===== src/rtl/rcv_pkg.sv =====
// Shared types and constants for the serial receive path.
package rcv_pkg;

    // Default word width, shared with the byte/packet decoder.
    localparam int RCV_DATA_WIDTH = 8;

    // One-entry holding register occupancy.
    typedef enum logic {
        HOLD_EMPTY = 1'b0,
        HOLD_FULL  = 1'b1
    } hold_state_t;

endpackage : rcv_pkg


===== src/rtl/rcv_bit_counter.sv =====
// Wrapping bit counter: counts enabled cycles 0..WRAP_VAL, then returns to 0.
// The wrap strobe is combinational and marks the cycle whose count
// completes a word.
module rcv_bit_counter #(
    parameter int               CNT_W    = 3,
    parameter logic [CNT_W-1:0] WRAP_VAL = '1
) (
    input  logic             clk,
    input  logic             rst,
    input  logic             count_enable,
    input  logic             clear,
    output logic [CNT_W-1:0] count,
    output logic             wrap
);

    // Wrap fires on the enabled cycle that sees the terminal count.
    assign wrap = count_enable && (count == WRAP_VAL);

    // Count register; clear beats count_enable.
    always_ff @(posedge clk or posedge rst) begin
        // NOTE: sequential state is written with <= so every register
        // samples values from before the edge, regardless of block order.
        if (rst) begin
            count <= '0;
        end else if (clear) begin
            count <= '0;
        end else if (count_enable) begin
            count <= wrap ? '0 : count + CNT_W'(1);
        end
    end

endmodule : rcv_bit_counter


===== src/rtl/rcv_word_assembler.sv =====
// Serial-to-parallel receive assembler. Shifts accepted bits into a word,
// counts them, and hands completed words to downstream logic through a
// one-entry valid/ready holding register with sticky overrun detection.
module rcv_word_assembler
    import rcv_pkg::*;
#(
    parameter int DATA_WIDTH = RCV_DATA_WIDTH,
    parameter bit LSB_FIRST  = 1'b1,
    parameter int CNT_W      = $clog2(DATA_WIDTH)
) (
    input  logic                  clk,
    input  logic                  rst,
    input  logic                  shift_enable,
    input  logic                  serial_in,
    input  logic                  bit_skip,
    input  logic                  frame_clear,
    input  logic                  word_ready,
    output logic [DATA_WIDTH-1:0] word_data,
    output logic                  word_valid,
    output logic                  overrun,
    output logic [CNT_W-1:0]      bit_count
);

    logic [DATA_WIDTH-1:0] sr;
    logic [DATA_WIDTH-1:0] shifted;
    logic                  accepted;
    logic                  word_complete;
    hold_state_t           state;
    hold_state_t           state_next;
    logic                  load_word;
    logic                  set_overrun;

    // Stuffed bits and bits arriving with a frame restart are discarded.
    assign accepted = shift_enable && !bit_skip && !frame_clear;

    // Shift result including the current bit; this is also the completed word.
    always_comb begin
        if (LSB_FIRST) begin
            shifted = {serial_in, sr[DATA_WIDTH-1:1]};
        end else begin
            shifted = {sr[DATA_WIDTH-2:0], serial_in};
        end
    end

    rcv_bit_counter #(
        .CNT_W    (CNT_W),
        .WRAP_VAL (CNT_W'(DATA_WIDTH - 1))
    ) u_bit_counter (
        .clk          (clk),
        .rst          (rst),
        .count_enable (accepted),
        .clear        (frame_clear),
        .count        (bit_count),
        .wrap         (word_complete)
    );

    // Partial-word shift register.
    always_ff @(posedge clk or posedge rst) begin
        if (rst) begin
            sr <= '0;
        end else if (frame_clear) begin
            sr <= '0;
        end else if (accepted) begin
            sr <= shifted;
        end
    end

    // Holding FSM state register.
    always_ff @(posedge clk or posedge rst) begin
        if (rst) begin
            state <= HOLD_EMPTY;
        end else begin
            state <= state_next;
        end
    end

    // Holding FSM next state: decide whether a completed word is loaded,
    // handed off, or dropped as an overrun.
    always_comb begin
        // NOTE: every output of this block gets a default first, so no path
        // leaves a value unassigned and no latch is inferred.
        state_next  = state;
        load_word   = 1'b0;
        set_overrun = 1'b0;
        if (frame_clear) begin
            state_next = HOLD_EMPTY;
        end else begin
            case (state)
                HOLD_EMPTY: begin
                    if (word_complete) begin
                        load_word  = 1'b1;
                        state_next = HOLD_FULL;
                    end
                end
                HOLD_FULL: begin
                    if (word_complete) begin
                        // Old word leaves on this edge only if accepted now.
                        load_word   = word_ready;
                        set_overrun = !word_ready;
                        state_next  = HOLD_FULL;
                    end else if (word_ready) begin
                        state_next = HOLD_EMPTY;
                    end
                end
                default: state_next = HOLD_EMPTY;
            endcase
        end
    end

    // Holding register: stable unless a new word is loaded or the frame restarts.
    always_ff @(posedge clk or posedge rst) begin
        if (rst) begin
            word_data <= '0;
        end else if (frame_clear) begin
            word_data <= '0;
        end else if (load_word) begin
            word_data <= shifted;
        end
    end

    // Sticky overrun flag; only reset or a frame restart clears it.
    always_ff @(posedge clk or posedge rst) begin
        if (rst) begin
            overrun <= 1'b0;
        end else if (frame_clear) begin
            overrun <= 1'b0;
        end else if (set_overrun) begin
            overrun <= 1'b1;
        end
    end

    assign word_valid = (state == HOLD_FULL);

endmodule : rcv_word_assembler


===== config.mk =====
export PLATFORM = ihp-sg13g2
export DESIGN_NAME = rcv_word_assembler
export DESIGN_NICKNAME = d
export VERILOG_FILES = /design/src/rtl/rcv_pkg.sv /design/src/rtl/rcv_bit_counter.sv /design/src/rtl/rcv_word_assembler.sv
export SDC_FILE = /design/constraint.sdc
export NUM_CORES = 1
export LEC_CHECK = 0
export BUFFER_PORTS_ARGS = -buffer_cell sg13g2_buf_2
export CORE_MARGIN = 35
export CORE_UTILIZATION = 40
export CTS_CLUSTER_SIZE = 4
export DETAILED_ROUTE_END_ITERATION = 10
export SLEW_MARGIN = 20
export SYNTH_ARGS = -nofsm -noshare
export SYNTH_HDL_FRONTEND = slang
export SYNTH_SLANG_ARGS = --single-unit

===== constraint.sdc =====
create_clock -name clk -period 2.7 [get_ports clk]
set_input_delay 0.54 -clock clk [delete_from_list [all_inputs] [get_ports clk]]
set_output_delay 0.54 -clock clk [all_outputs]
set_load 0.02 [all_outputs]

==> metrics.md, run 1 <==
| Metric | Value |
|---|---|
| Status | finished clean |
| Post-synthesis mux area share | 0.0853 |
| Pins over their fanout limit | 0 |
| Largest net degree at the start of global routing | 9 |
| CTS root buffer | buf_2 |
| CTS sink cnt | 20 |
| Total net switching power | 75.3 uW |
| Final wirelength | 2910 um |
| CTS H-tree depth | 2 |
| Worst-path fanout max | 8 |
| Cell-internal power | 447 uW |
| Post-synthesis register bit count | 20 |
| Cells after synthesis | 90 |
| Max cap viols | 0 |
| Worst EP arrival | 1240 ps |
| Simple-Gate Fraction of Synth Area | 0.216 |
| Post-route setup TNS | 0 ps |
| Die width | 135 um |
| Drt first-iter violations | 36 |
| Post-CTS setup buffers | 0 |
| Sequential share of power | 0.771 |
| Die ar. | 0.0183 mm2 |
| Initial Utilization | 0.434 |
| # setup viols final | 0 |
| Gate power share | 0.043 |
| Fin Hold WS | 291 ps |
| Avg Cell Area, Syn | 18.9 um2 |
| Post-DP HPWL | 2380 um |
| Layout Cells excl Fill | 116 |
| Largest family of logic cells by synthesized area | simple AND/OR/NAND/NOR gates |
| Placed cells | 111 |
| Worst vdd ir | 0.00117 V |
| CTS Hold Bufs | 0 |
| ANT cells | 0 |
| Placer Congestion | 0.476 |
| Library cells used by synthesis | 19 |
| Core area | 0.00392 mm2 |
| Startpoint Class | input port |
| Final Hold Fails | 0 |
| CP Class | input port to flip-flop |
| F_max | 859 MHz |
| RSZ-0062 raised after global routing | no |
| Router iterations before antenna repair | 2 |
| Worst Setup End Kind | flip-flop |
| Vias in the first global route | 690 |
| First-pass GRT wire length | 4390 um |
| WL per Instance | 25.1 um |
| HP Class | flip-flop to flip-flop |
| Xor/xnor share of the synthesized area | 0.0171 |
| Sw Share | 0.144 |
| Post-route ant nets | 0 |
| Total power | 522 uW |
| Post_cts resized | 0 |
| Initial antenna violation count | 0 |
| Final nets | 125 |
| Core Rows | 16 |
| Clock skew | 10.1 ps |
| Syn_nets | 97 |
| Via density | 5.51 |
| YS warnings | 1 |
| Leakage | 133 nW |
| CP required | 2770 ps |
| Chip height | 135 um |
| Post-Syn Area | 0.00170 mm2 |
| Final period util | 0.431 |
| Synth-to-layout area growth | 11.7% |
| Share of layout cells above drive strength 1 | 0.216 |
| Sequential fraction of the synthesis area | 0.576 |
| Layout fillers | 235 |
| Compound-Gate Fraction of Synth Area | 0.0586 |
| CTS tree | built |
| Clk pin slew, worst setup/hold paths | 50 ps |
| Slew at the pin closest to its max-slew limit | 215 ps |
| Port-buffer cells | 19 |
| Vias | 639 |
| Total GRT Usage | 0.0230 |
| Total CTS buffers | 5 |
| Minimum clock period | 1160 ps |
| Slew Limit Fails | 0 |
| CTS max path bufs | 2 |
| Residual DRC | 0 |
| Grt ovf | 0 |
| Clock Latency Late Sink | 190 ps |
| Clk pwr share | 0.186 |
| Max-slew headroom | 0.914 |
| Final Util | 0.485 |
| IO Pins | 20 |
| Power density over cell area | 275 mW/mm2 |
| Well-Tap Cells | 0 |
==> critical path, cell delays in order <==
cell     delay [ps]
buf_2            60
nor2b_2         120
and4_1          310
mux2_1          210
==> path summary, 6_finish.rpt <==
kind / start / cells past startpoint / slack (ps) / to
min in group asynchronous: rst / 2 / 670 / word_valid$_DFF_PP0_
max in group asynchronous: rst / 3 / 1740 / word_data[2]$_DFFE_PP0P_
max reg2reg: u_bit_counter.count[0]$_DFFE_PP0P_ / 3 / 1730 / word_data[7]$_DFFE_PP0P_
max: shift_enable / 4 / 1540 / word_data[7]$_DFFE_PP0P_
min: overrun$_DFFE_PP0P_ / 2 / 290 / overrun$_DFFE_PP0P_
min reg2reg: overrun$_DFFE_PP0P_ / 2 / 290 / overrun$_DFFE_PP0P_
==> Yosys cell counts, drive strengths merged <==
cell,n,share of area
a21oi,9,0.048
and2,1,0.0053
and4,1,0.0085
buf,5,0.041
dfrbpq,20,0.58
inv,2,0.0064
mux2,8,0.085
nand2,14,0.060
nand2b,3,0.016
nand3,1,0.0053
nand3b,1,0.0075
nor2,2,0.0085
nor2b,17,0.093
o21ai,2,0.011
or2,1,0.0053
or3,1,0.0075
xnor2,2,0.017
==> state kept, by name, indices dropped and copies added (netlist names) <==
| name | cells |
|---|---|
| sr | 7 |
| u_bit_counter.count | 3 |
| word_valid | 1 |
| overrun | 1 |
| word_data | 8 |
==> stage by stage <==
| step | worst slack, ps | area [um2] |
|---|---|---|
| after global routing | 1530 | 1900 |
| after global placement | 1350 | 1860 |
| after detailed placement | 1330 | 1860 |
| final | 1540 | 1900 |
| after CTS | 1540 | 1900 |
| after floorplan | 1460 | 1700 |
==> placed cells by master, fill, tap and decap left out <==
| cell | instances |
|---|---|
| nand3b_1 | 1 |
| mux2_1 | 8 |
| or3_1 | 1 |
| buf_1 | 7 |
| nand2b_1 | 3 |
| xnor2_1 | 2 |
| o21ai_1 | 2 |
| buf_2 | 24 |
| and2_1 | 1 |
| nor2_1 | 2 |
| dfrbpq_1 | 20 |
| inv_1 | 2 |
| nor2b_2 | 1 |
| nand2_1 | 14 |
| or2_1 | 1 |
| and4_1 | 1 |
| nor2b_1 | 16 |
| nand3_1 | 1 |
| a21oi_1 | 9 |
==> metal layers <==
| layer | share of wire | track usage | vias to the layer above | wire, um |
|---|---|---|---|---|
| Metal1 | - | - | 359 | - |
| Metal2 | 0.59 | 0.0583 | 278 | 1710 |
| Metal3 | 0.41 | 0.0360 | 2 | 1200 |
| Metal4 | 0.0017 | 0 | 0 | 5 |
| Metal5 | 0 | 0 | - | 0 |
==> cell type report <==
| class | count | area, um2 | area share |
|---|---|---|---|
| Timing Repair Buffer | 26 | 223 | 0.117 |
| Clock buffer | 5 | 45.4 | 0.0239 |
| Multi-Input combinational cell | 63 | 642 | 0.338 |
| Sequential cell | 20 | 980 | 0.515 |
| Inverter | 2 | 10.9 | 0.00573 |
==> logic make-up (layout without fill, tap and decap cells) <==
kind of cell,after synthesis,in the layout
AND/OR/NAND/NOR,42,42
flip-flops,20,20
AO/OA/AOI/OAI,11,11
multiplexers,8,8
buffers and inverters,7,33
XOR/XNOR,2,2
==> power by group through the flow <==
stage               clock network [mW]  logic, mW  registers, mW
finish                          0.0970     0.0224          0.403
global route                     0.109     0.0247          0.402
CTS                             0.0986     0.0227          0.403
detailed placement                   0     0.0227          0.409
global placement                     0     0.0224          0.409
floorplan                            0     0.0140          0.410
Note: power is estimated with default switching activity, not from simulation.
==> inputs of run 2 (changes only) <==
- clock period: 2.7 -> 1.1 ns (I/O delays scaled with it)
==> metrics.md, run 2 (synthesis gave the netlist of run 1 again) <==
| Metric | Value |
|---|---|
| CTS H-tree depth | 2 (unchanged) |
| Via density | 5.58 (+1.3%) |
| Initial Utilization | 0.434 (unchanged) |
| CP top delay family | simple AND/OR/NAND/NOR gates |
| WP buf/inv | 0 (-1) |
| Port-buffer cells | 19 (unchanged) |
| Total net switching power | 183 uW (+140%) |
| Post-CTS setup buffers | 0 (unchanged) |
| Crit-path max cell delay | 300 ps (about the same) |
| Vias | 647 (+1.3%) |
| Worst-path fanout max | 8 (unchanged) |
| Post-route setup TNS | 0 ps (unchanged) |
| Power density over cell area | 672 mW/mm2 (+140%) |
| Drt first-iter violations | 36 (unchanged) |
| RSZ-0062 raised after global routing | no |
| Total CTS buffers | 5 (unchanged) |
| Worst EP arrival | 1040 ps (-200 ps) |
| Startpoint Class | flip-flop |
| HP Class | input port to flip-flop |
| Most common cell after layout, fill and taps aside | buf_2 |
| Total power | 1.28 mW (+150%) |
| Slew Limit Fails | 0 (unchanged) |
| Final period util | 0.884 |
| Post-route ant nets | 0 (unchanged) |
| Worst vdd ir | 0.00356 V (+200%) |
| Die width | 135 um (unchanged) |
| Core Rows | 16 (unchanged) |
| CTS tree | built |
| CTS sink cnt | 20 (unchanged) |
| CP Class | flip-flop to flip-flop |
| Router iterations before antenna repair | 4 (+2) |
| FF+latch area | 980 um2 (unchanged) |
| Max reg flops | 8 (unchanged) |
| WL per Instance | 25.1 um (-0.10%) |
| Vias in the first global route | 708 (+2.6%) |
| Well-Tap Cells | 0 (unchanged) |
| CP required | 1170 ps (-1600 ps) |
| Placer Congestion | 0.476 (about the same) |
| CTS root buffer | buf_2 |
| Layout fillers | 248 (+5.5%) |
| Synth-to-layout area growth | 11.8% (about the same) |
| Max cap viols | 0 (unchanged) |
| Most frequent cells in the layout | buf_2 (25), dfrbpq_1 (20), nor2b_1 (16), nand2_1 (14), a21oi_1 (9) |
| Core area | 0.00392 mm2 (unchanged) |
| # setup viols final | 0 (unchanged) |
| Worst Setup End Kind | flip-flop |
| Largest net degree at the start of global routing | 9 (unchanged) |
| Area of the multi-input gates | 642 um2 (unchanged) |
| Slew at the pin closest to its max-slew limit | 213 ps (-2.69 ps) |
| Final nets | 125 (unchanged) |
| Top flop regs | word_data (8), sr (7), u_bit_counter.count (3) |
| Grt ovf | 0 (unchanged) |
| Post_cts resized | 0 (unchanged) |
| Fin Hold WS | 210 ps (-81.0 ps) |
| Post-DP HPWL | 2320 um (-2.4%) |
| Chip height | 135 um (unchanged) |
| Residual DRC | 0 (unchanged) |
| Die ar. | 0.0183 mm2 (unchanged) |
| Sw Share | 0.143 (-0.000989) |
| Initial antenna violation count | 0 (unchanged) |
| Layout Cells excl Fill | 116 (unchanged) |
| Clk pin slew, worst setup/hold paths | 60 ps (about the same) |
| ANT cells | 0 (unchanged) |
| Final wirelength | 2910 um (-0.10%) |
| CTS max path bufs | 2 (unchanged) |
| Gate power share | 0.043 (about the same) |
| Sequential share of power | 0.772 (about the same) |
| Max-slew headroom | 0.915 (+0.00107) |
| IO Pins | 20 (unchanged) |
| Status | finished clean |
| CP cell instances | and2_1 > and4_1 > mux2_1 |
| Final Hold Fails | 0 (unchanged) |
| Top reg by flops | word_data |
| Pins over their fanout limit | 0 (unchanged) |
| Slowest CP cell | and4_1 |
| Total GRT Usage | 0.0232 (+0.000221) |
| Cell-internal power | 1.10 mW (+150%) |
| F_max | 1030 MHz |
| CTS Hold Bufs | 0 (unchanged) |
| Minimum clock period | 972 ps |
| Share of layout cells above drive strength 1 | 0.224 (+0.00862) |
| First-pass GRT wire length | 4480 um (+2.0%) |
| Leakage | 130 nW (-2.0%) |
| Clock skew | 1.91 ps (-8.19 ps) |
| Clock Latency Late Sink | 180 ps (about the same) |
| Placed cells | 111 (unchanged) |
| Clk pwr share | 0.184 (-0.002) |
==> run 2: changes by cell type in the layout (fill, tap and decap cells not counted) <==
cell | before | now
buf_1 | 7 | 6
buf_2 | 24 | 25
==> run 2: metrics by stage <==
step            util  instance area (um2)  setup WS [ps]
2_1_floorplan      -                 1700            180
3_3_place_gp   0.474                 1860           71.5
3_5_place_dp   0.474                 1860           50.6
4_1_cts        0.486                 1900            121
5_1_grt        0.486                 1900           78.1
6_report       0.486                 1900            128
==> run 2: layout make-up <==
class / instances / share of cell area
clock buffers: 5 / 0.0238
inverters: 2 / 0.00572
multi-input cells: 63 / 0.337
flip-flops and latches: 20 / 0.515
repair buffers: 26 / 0.118
==> run 2: layer usage <==
| metal | track usage | wire, um | part of all wire |
|---|---|---|---|
| Metal2 | 0.0591 | 1670 | 0.58 |
| Metal5 | 0 | 0 | 0 |
| Metal3 | 0.0362 | 1230 | 0.42 |
| Metal4 | 0 | 0 | 0 |
==> run 2: worst paths after layout <==
check | slack [ps] | startpoint | cells past startpoint | endpoint
worst max-delay path | 130 | u_bit_counter.count[0]$_DFFE_PP0P_ | 3 | word_data[3]$_DFFE_PP0P_
worst min-delay path | 210 | serial_in | 3 | sr[7]$_DFFE_PP0P_
worst max register to register | 130 | u_bit_counter.count[0]$_DFFE_PP0P_ | 3 | word_data[3]$_DFFE_PP0P_
worst min register to register | 300 | overrun$_DFFE_PP0P_ | 2 | overrun$_DFFE_PP0P_
max in group asynchronous | 450 | rst | 3 | word_data[3]$_DFFE_PP0P_
min in group asynchronous | 380 | rst | 2 | overrun$_DFFE_PP0P_
==> run 2: power groups by stage <==
stage	registers, mW	clock network [mW]	logic (mW)
after floorplan	1.01	0	0.0343
final	0.988	0.236	0.0555
after global placement	1.01	0	0.0554
after CTS	0.988	0.245	0.0563
after global routing	0.986	0.268	0.0612
after detailed placement	1.01	0	0.0562
==> run 2: worst min-delay path, stage by stage <==
cell	delay (ps)
buf_2	60
nand2_1	30
a21oi_1	50
==> inputs of run 3 (changes only) <==
- CAP_MARGIN: not set -> 20
- PLACE_DENSITY_LB_ADDON: not set -> 0.05
==> metrics.md, run 3 (synthesis gave the netlist of run 1 again) <==
| Metric | Value |
|---|---|
| Hold path startpoint | serial_in |
| CTS H-tree depth | 2 (unchanged) |
| Status | finished clean |
| Pins over their fanout limit | 0 (unchanged) |
| Post-DP HPWL | 2400 um (+3.2%) |
| Die ar. | 0.0183 mm2 (unchanged) |
| Flop2flop setup slack | 110 ps (about the same) |
| HP Class | input port to flip-flop |
| Layout Cells excl Fill | 117 (+0.86%) |
| Layout fillers | 246 (-0.81%) |
| CTS Hold Bufs | 0 (unchanged) |
| Crit path from | u_bit_counter.count[0]$_DFFE_PP0P_ |
| Well-Tap Cells | 0 (unchanged) |
| CTS tree | built |
| Port-buffer cells | 19 (unchanged) |
| Initial Utilization | 0.434 (unchanged) |
| CTS max path bufs | 2 (unchanged) |
| WL per Instance | 25.9 um (+3.3%) |
| Top flop regs | word_data (8), sr (7), u_bit_counter.count (3) |
| Placer Congestion | 0.477 (+0.19%) |
| Worst Setup End Kind | flip-flop |
| Clock Latency Late Sink | 200 ps (+20 ps) |
| Clk pin slew, worst setup/hold paths | 60 ps (about the same) |
| Max reg flops | 8 (unchanged) |
| Vias in the first global route | 680 (-4.0%) |
| Clock skew | 9.17 ps (+7.27 ps) |
| Worst EP arrival | 1060 ps (+20 ps) |
| Worst vdd ir | 0.00296 V (-17%) |
| Die width | 135 um (unchanged) |
| Worst Hold Path Cells | 3 (unchanged) |
| Worst reg2reg path depth | 3 (unchanged) |
| Final Cell Area | 0.00191 mm2 (+0.48%) |
| Drt first-iter violations | 15 (-58%) |
| Final wirelength | 3030 um (+4.2%) |
| Total GRT Usage | 0.0234 (+0.000221) |
| Max cap viols | 0 (unchanged) |
| Startpoint Class | flip-flop |
| Grt ovf | 0 (unchanged) |
| Top reg by flops | word_data |
| RSZ-0062 raised after global routing | no |
| Core Rows | 16 (unchanged) |
| Vias | 631 (-2.5%) |
| CP Class | flip-flop to flip-flop |
| Via density | 5.39 (-3.3%) |
| Largest net degree at the start of global routing | 9 (unchanged) |
| Worst-path fanout max | 8 (unchanged) |
| Final period util | 0.896 (+0.0124) |
| ANT cells | 0 (unchanged) |
| # setup viols final | 0 (unchanged) |
| Total CTS buffers | 5 (unchanged) |
| Max-slew headroom | 0.904 (-0.0108) |
| Minimum clock period | 986 ps (+13.7 ps) |
| F_max | 1010 MHz (-1.4%) |
| Core area | 0.00392 mm2 (unchanged) |
| Slew Limit Fails | 0 (unchanged) |
| Final nets | 126 (+0.80%) |
| Most frequent cells in the layout | buf_2 (26), dfrbpq_1 (20), nor2b_1 (16), nand2_1 (14), a21oi_1 (9) |
| Most common cell after layout, fill and taps aside | buf_2 |
| CTS sink cnt | 20 (unchanged) |
| Placed cells | 112 (+0.90%) |
| Slew at the pin closest to its max-slew limit | 240 ps (+27.1 ps) |
| Dpl ws | 26.5 ps (-24.1 ps) |
| Post-route setup TNS | 0 ps (unchanged) |
| DP Area | 0.00187 mm2 (+0.49%) |
| Final Hold Fails | 0 (unchanged) |
| Final Util | 0.488 (+0.00231) |
| Leakage | 131 nW (+0.75%) |
| Power density over cell area | 674 mW/mm2 (+0.30%) |
| Residual DRC | 0 (unchanged) |
| RR Startpoint | u_bit_counter.count[0]$_DFFE_PP0P_ |
| First-pass GRT wire length | 4410 um (-1.6%) |
| IO Pins | 20 (unchanged) |
| Post_cts resized | 0 (unchanged) |
| WHS Endpoint | sr[7]$_DFFE_PP0P_ |
| Router iterations before antenna repair | 4 (unchanged) |
| CTS root buffer | buf_2 |
| Synth-to-layout area growth | 12.4% |
| Final setup margin | 114 ps (-13.7 ps) |
| CP required | 1180 ps (about the same) |
| Initial antenna violation count | 0 (unchanged) |
| Share of layout cells above drive strength 1 | 0.231 (+0.00663) |
| Post-route ant nets | 0 (unchanged) |
| Chip height | 135 um (unchanged) |
| Reg2reg end | word_data[1]$_DFFE_PP0P_ |
| Post-CTS setup buffers | 0 (unchanged) |
==> run 3: changes by cell type in the layout (fill, tap and decap cells not counted), sizes merged <==
cell and change:
buf +1
==> run 3: final cells by class <==
class	count	area, um2	share of cell area
Clock buffer	5	45.4	0.0237
Sequential cell	20	980	0.512
Multi-Input combinational cell	63	642	0.336
Inverter	2	10.9	0.00569
Timing Repair Buffer	27	234	0.122
==> run 3: how the worst max path moves through the flow <==
stage,slack [ps],to
floorplan,180,word_data[7]$_DFFE_PP0P_
global placement,50,word_data[7]$_DFFE_PP0P_
detailed placement,30,word_data[1]$_DFFE_PP0P_
CTS,100,word_data[1]$_DFFE_PP0P_
global route,70,word_data[0]$_DFFE_PP0P_
finish,110,word_data[1]$_DFFE_PP0P_
==> run 3: per-layer routing <==
metal,wire (um),global-route usage,vias up,share of wire
Metal1,-,-,363,-
Metal2,1630,0.0548,266,0.54
Metal3,1390,0.0403,2,0.46
Metal4,7,0,0,0.0023
Metal5,0,0,-,0
==> run 3: critical path, cell delays in order, from the launching register on <==
cell	delay, ps
dfrbpq_1	230
and2_1	110
and4_1	320
mux2_1	210
==> run 3: report_power, final <==
part / switching (mW) / internal [mW]
Combinational: 0.0340 / 0.0223
Clock: 0.155 / 0.0906
Sequential: 0.00355 / 0.984
Total: 0.193 / 1.10
==> run 3: per-stage QoR <==
| stage | power [mW] | hold WS (ps) |
|---|---|---|
| 5_1_grt | 1.33 | 200 |
| 3_3_place_gp | 1.06 | 283 |
| 2_1_floorplan | 1.04 | 276 |
| 3_5_place_dp | 1.06 | 291 |
| 6_report | 1.29 | 208 |
| 4_1_cts | 1.30 | 201 |
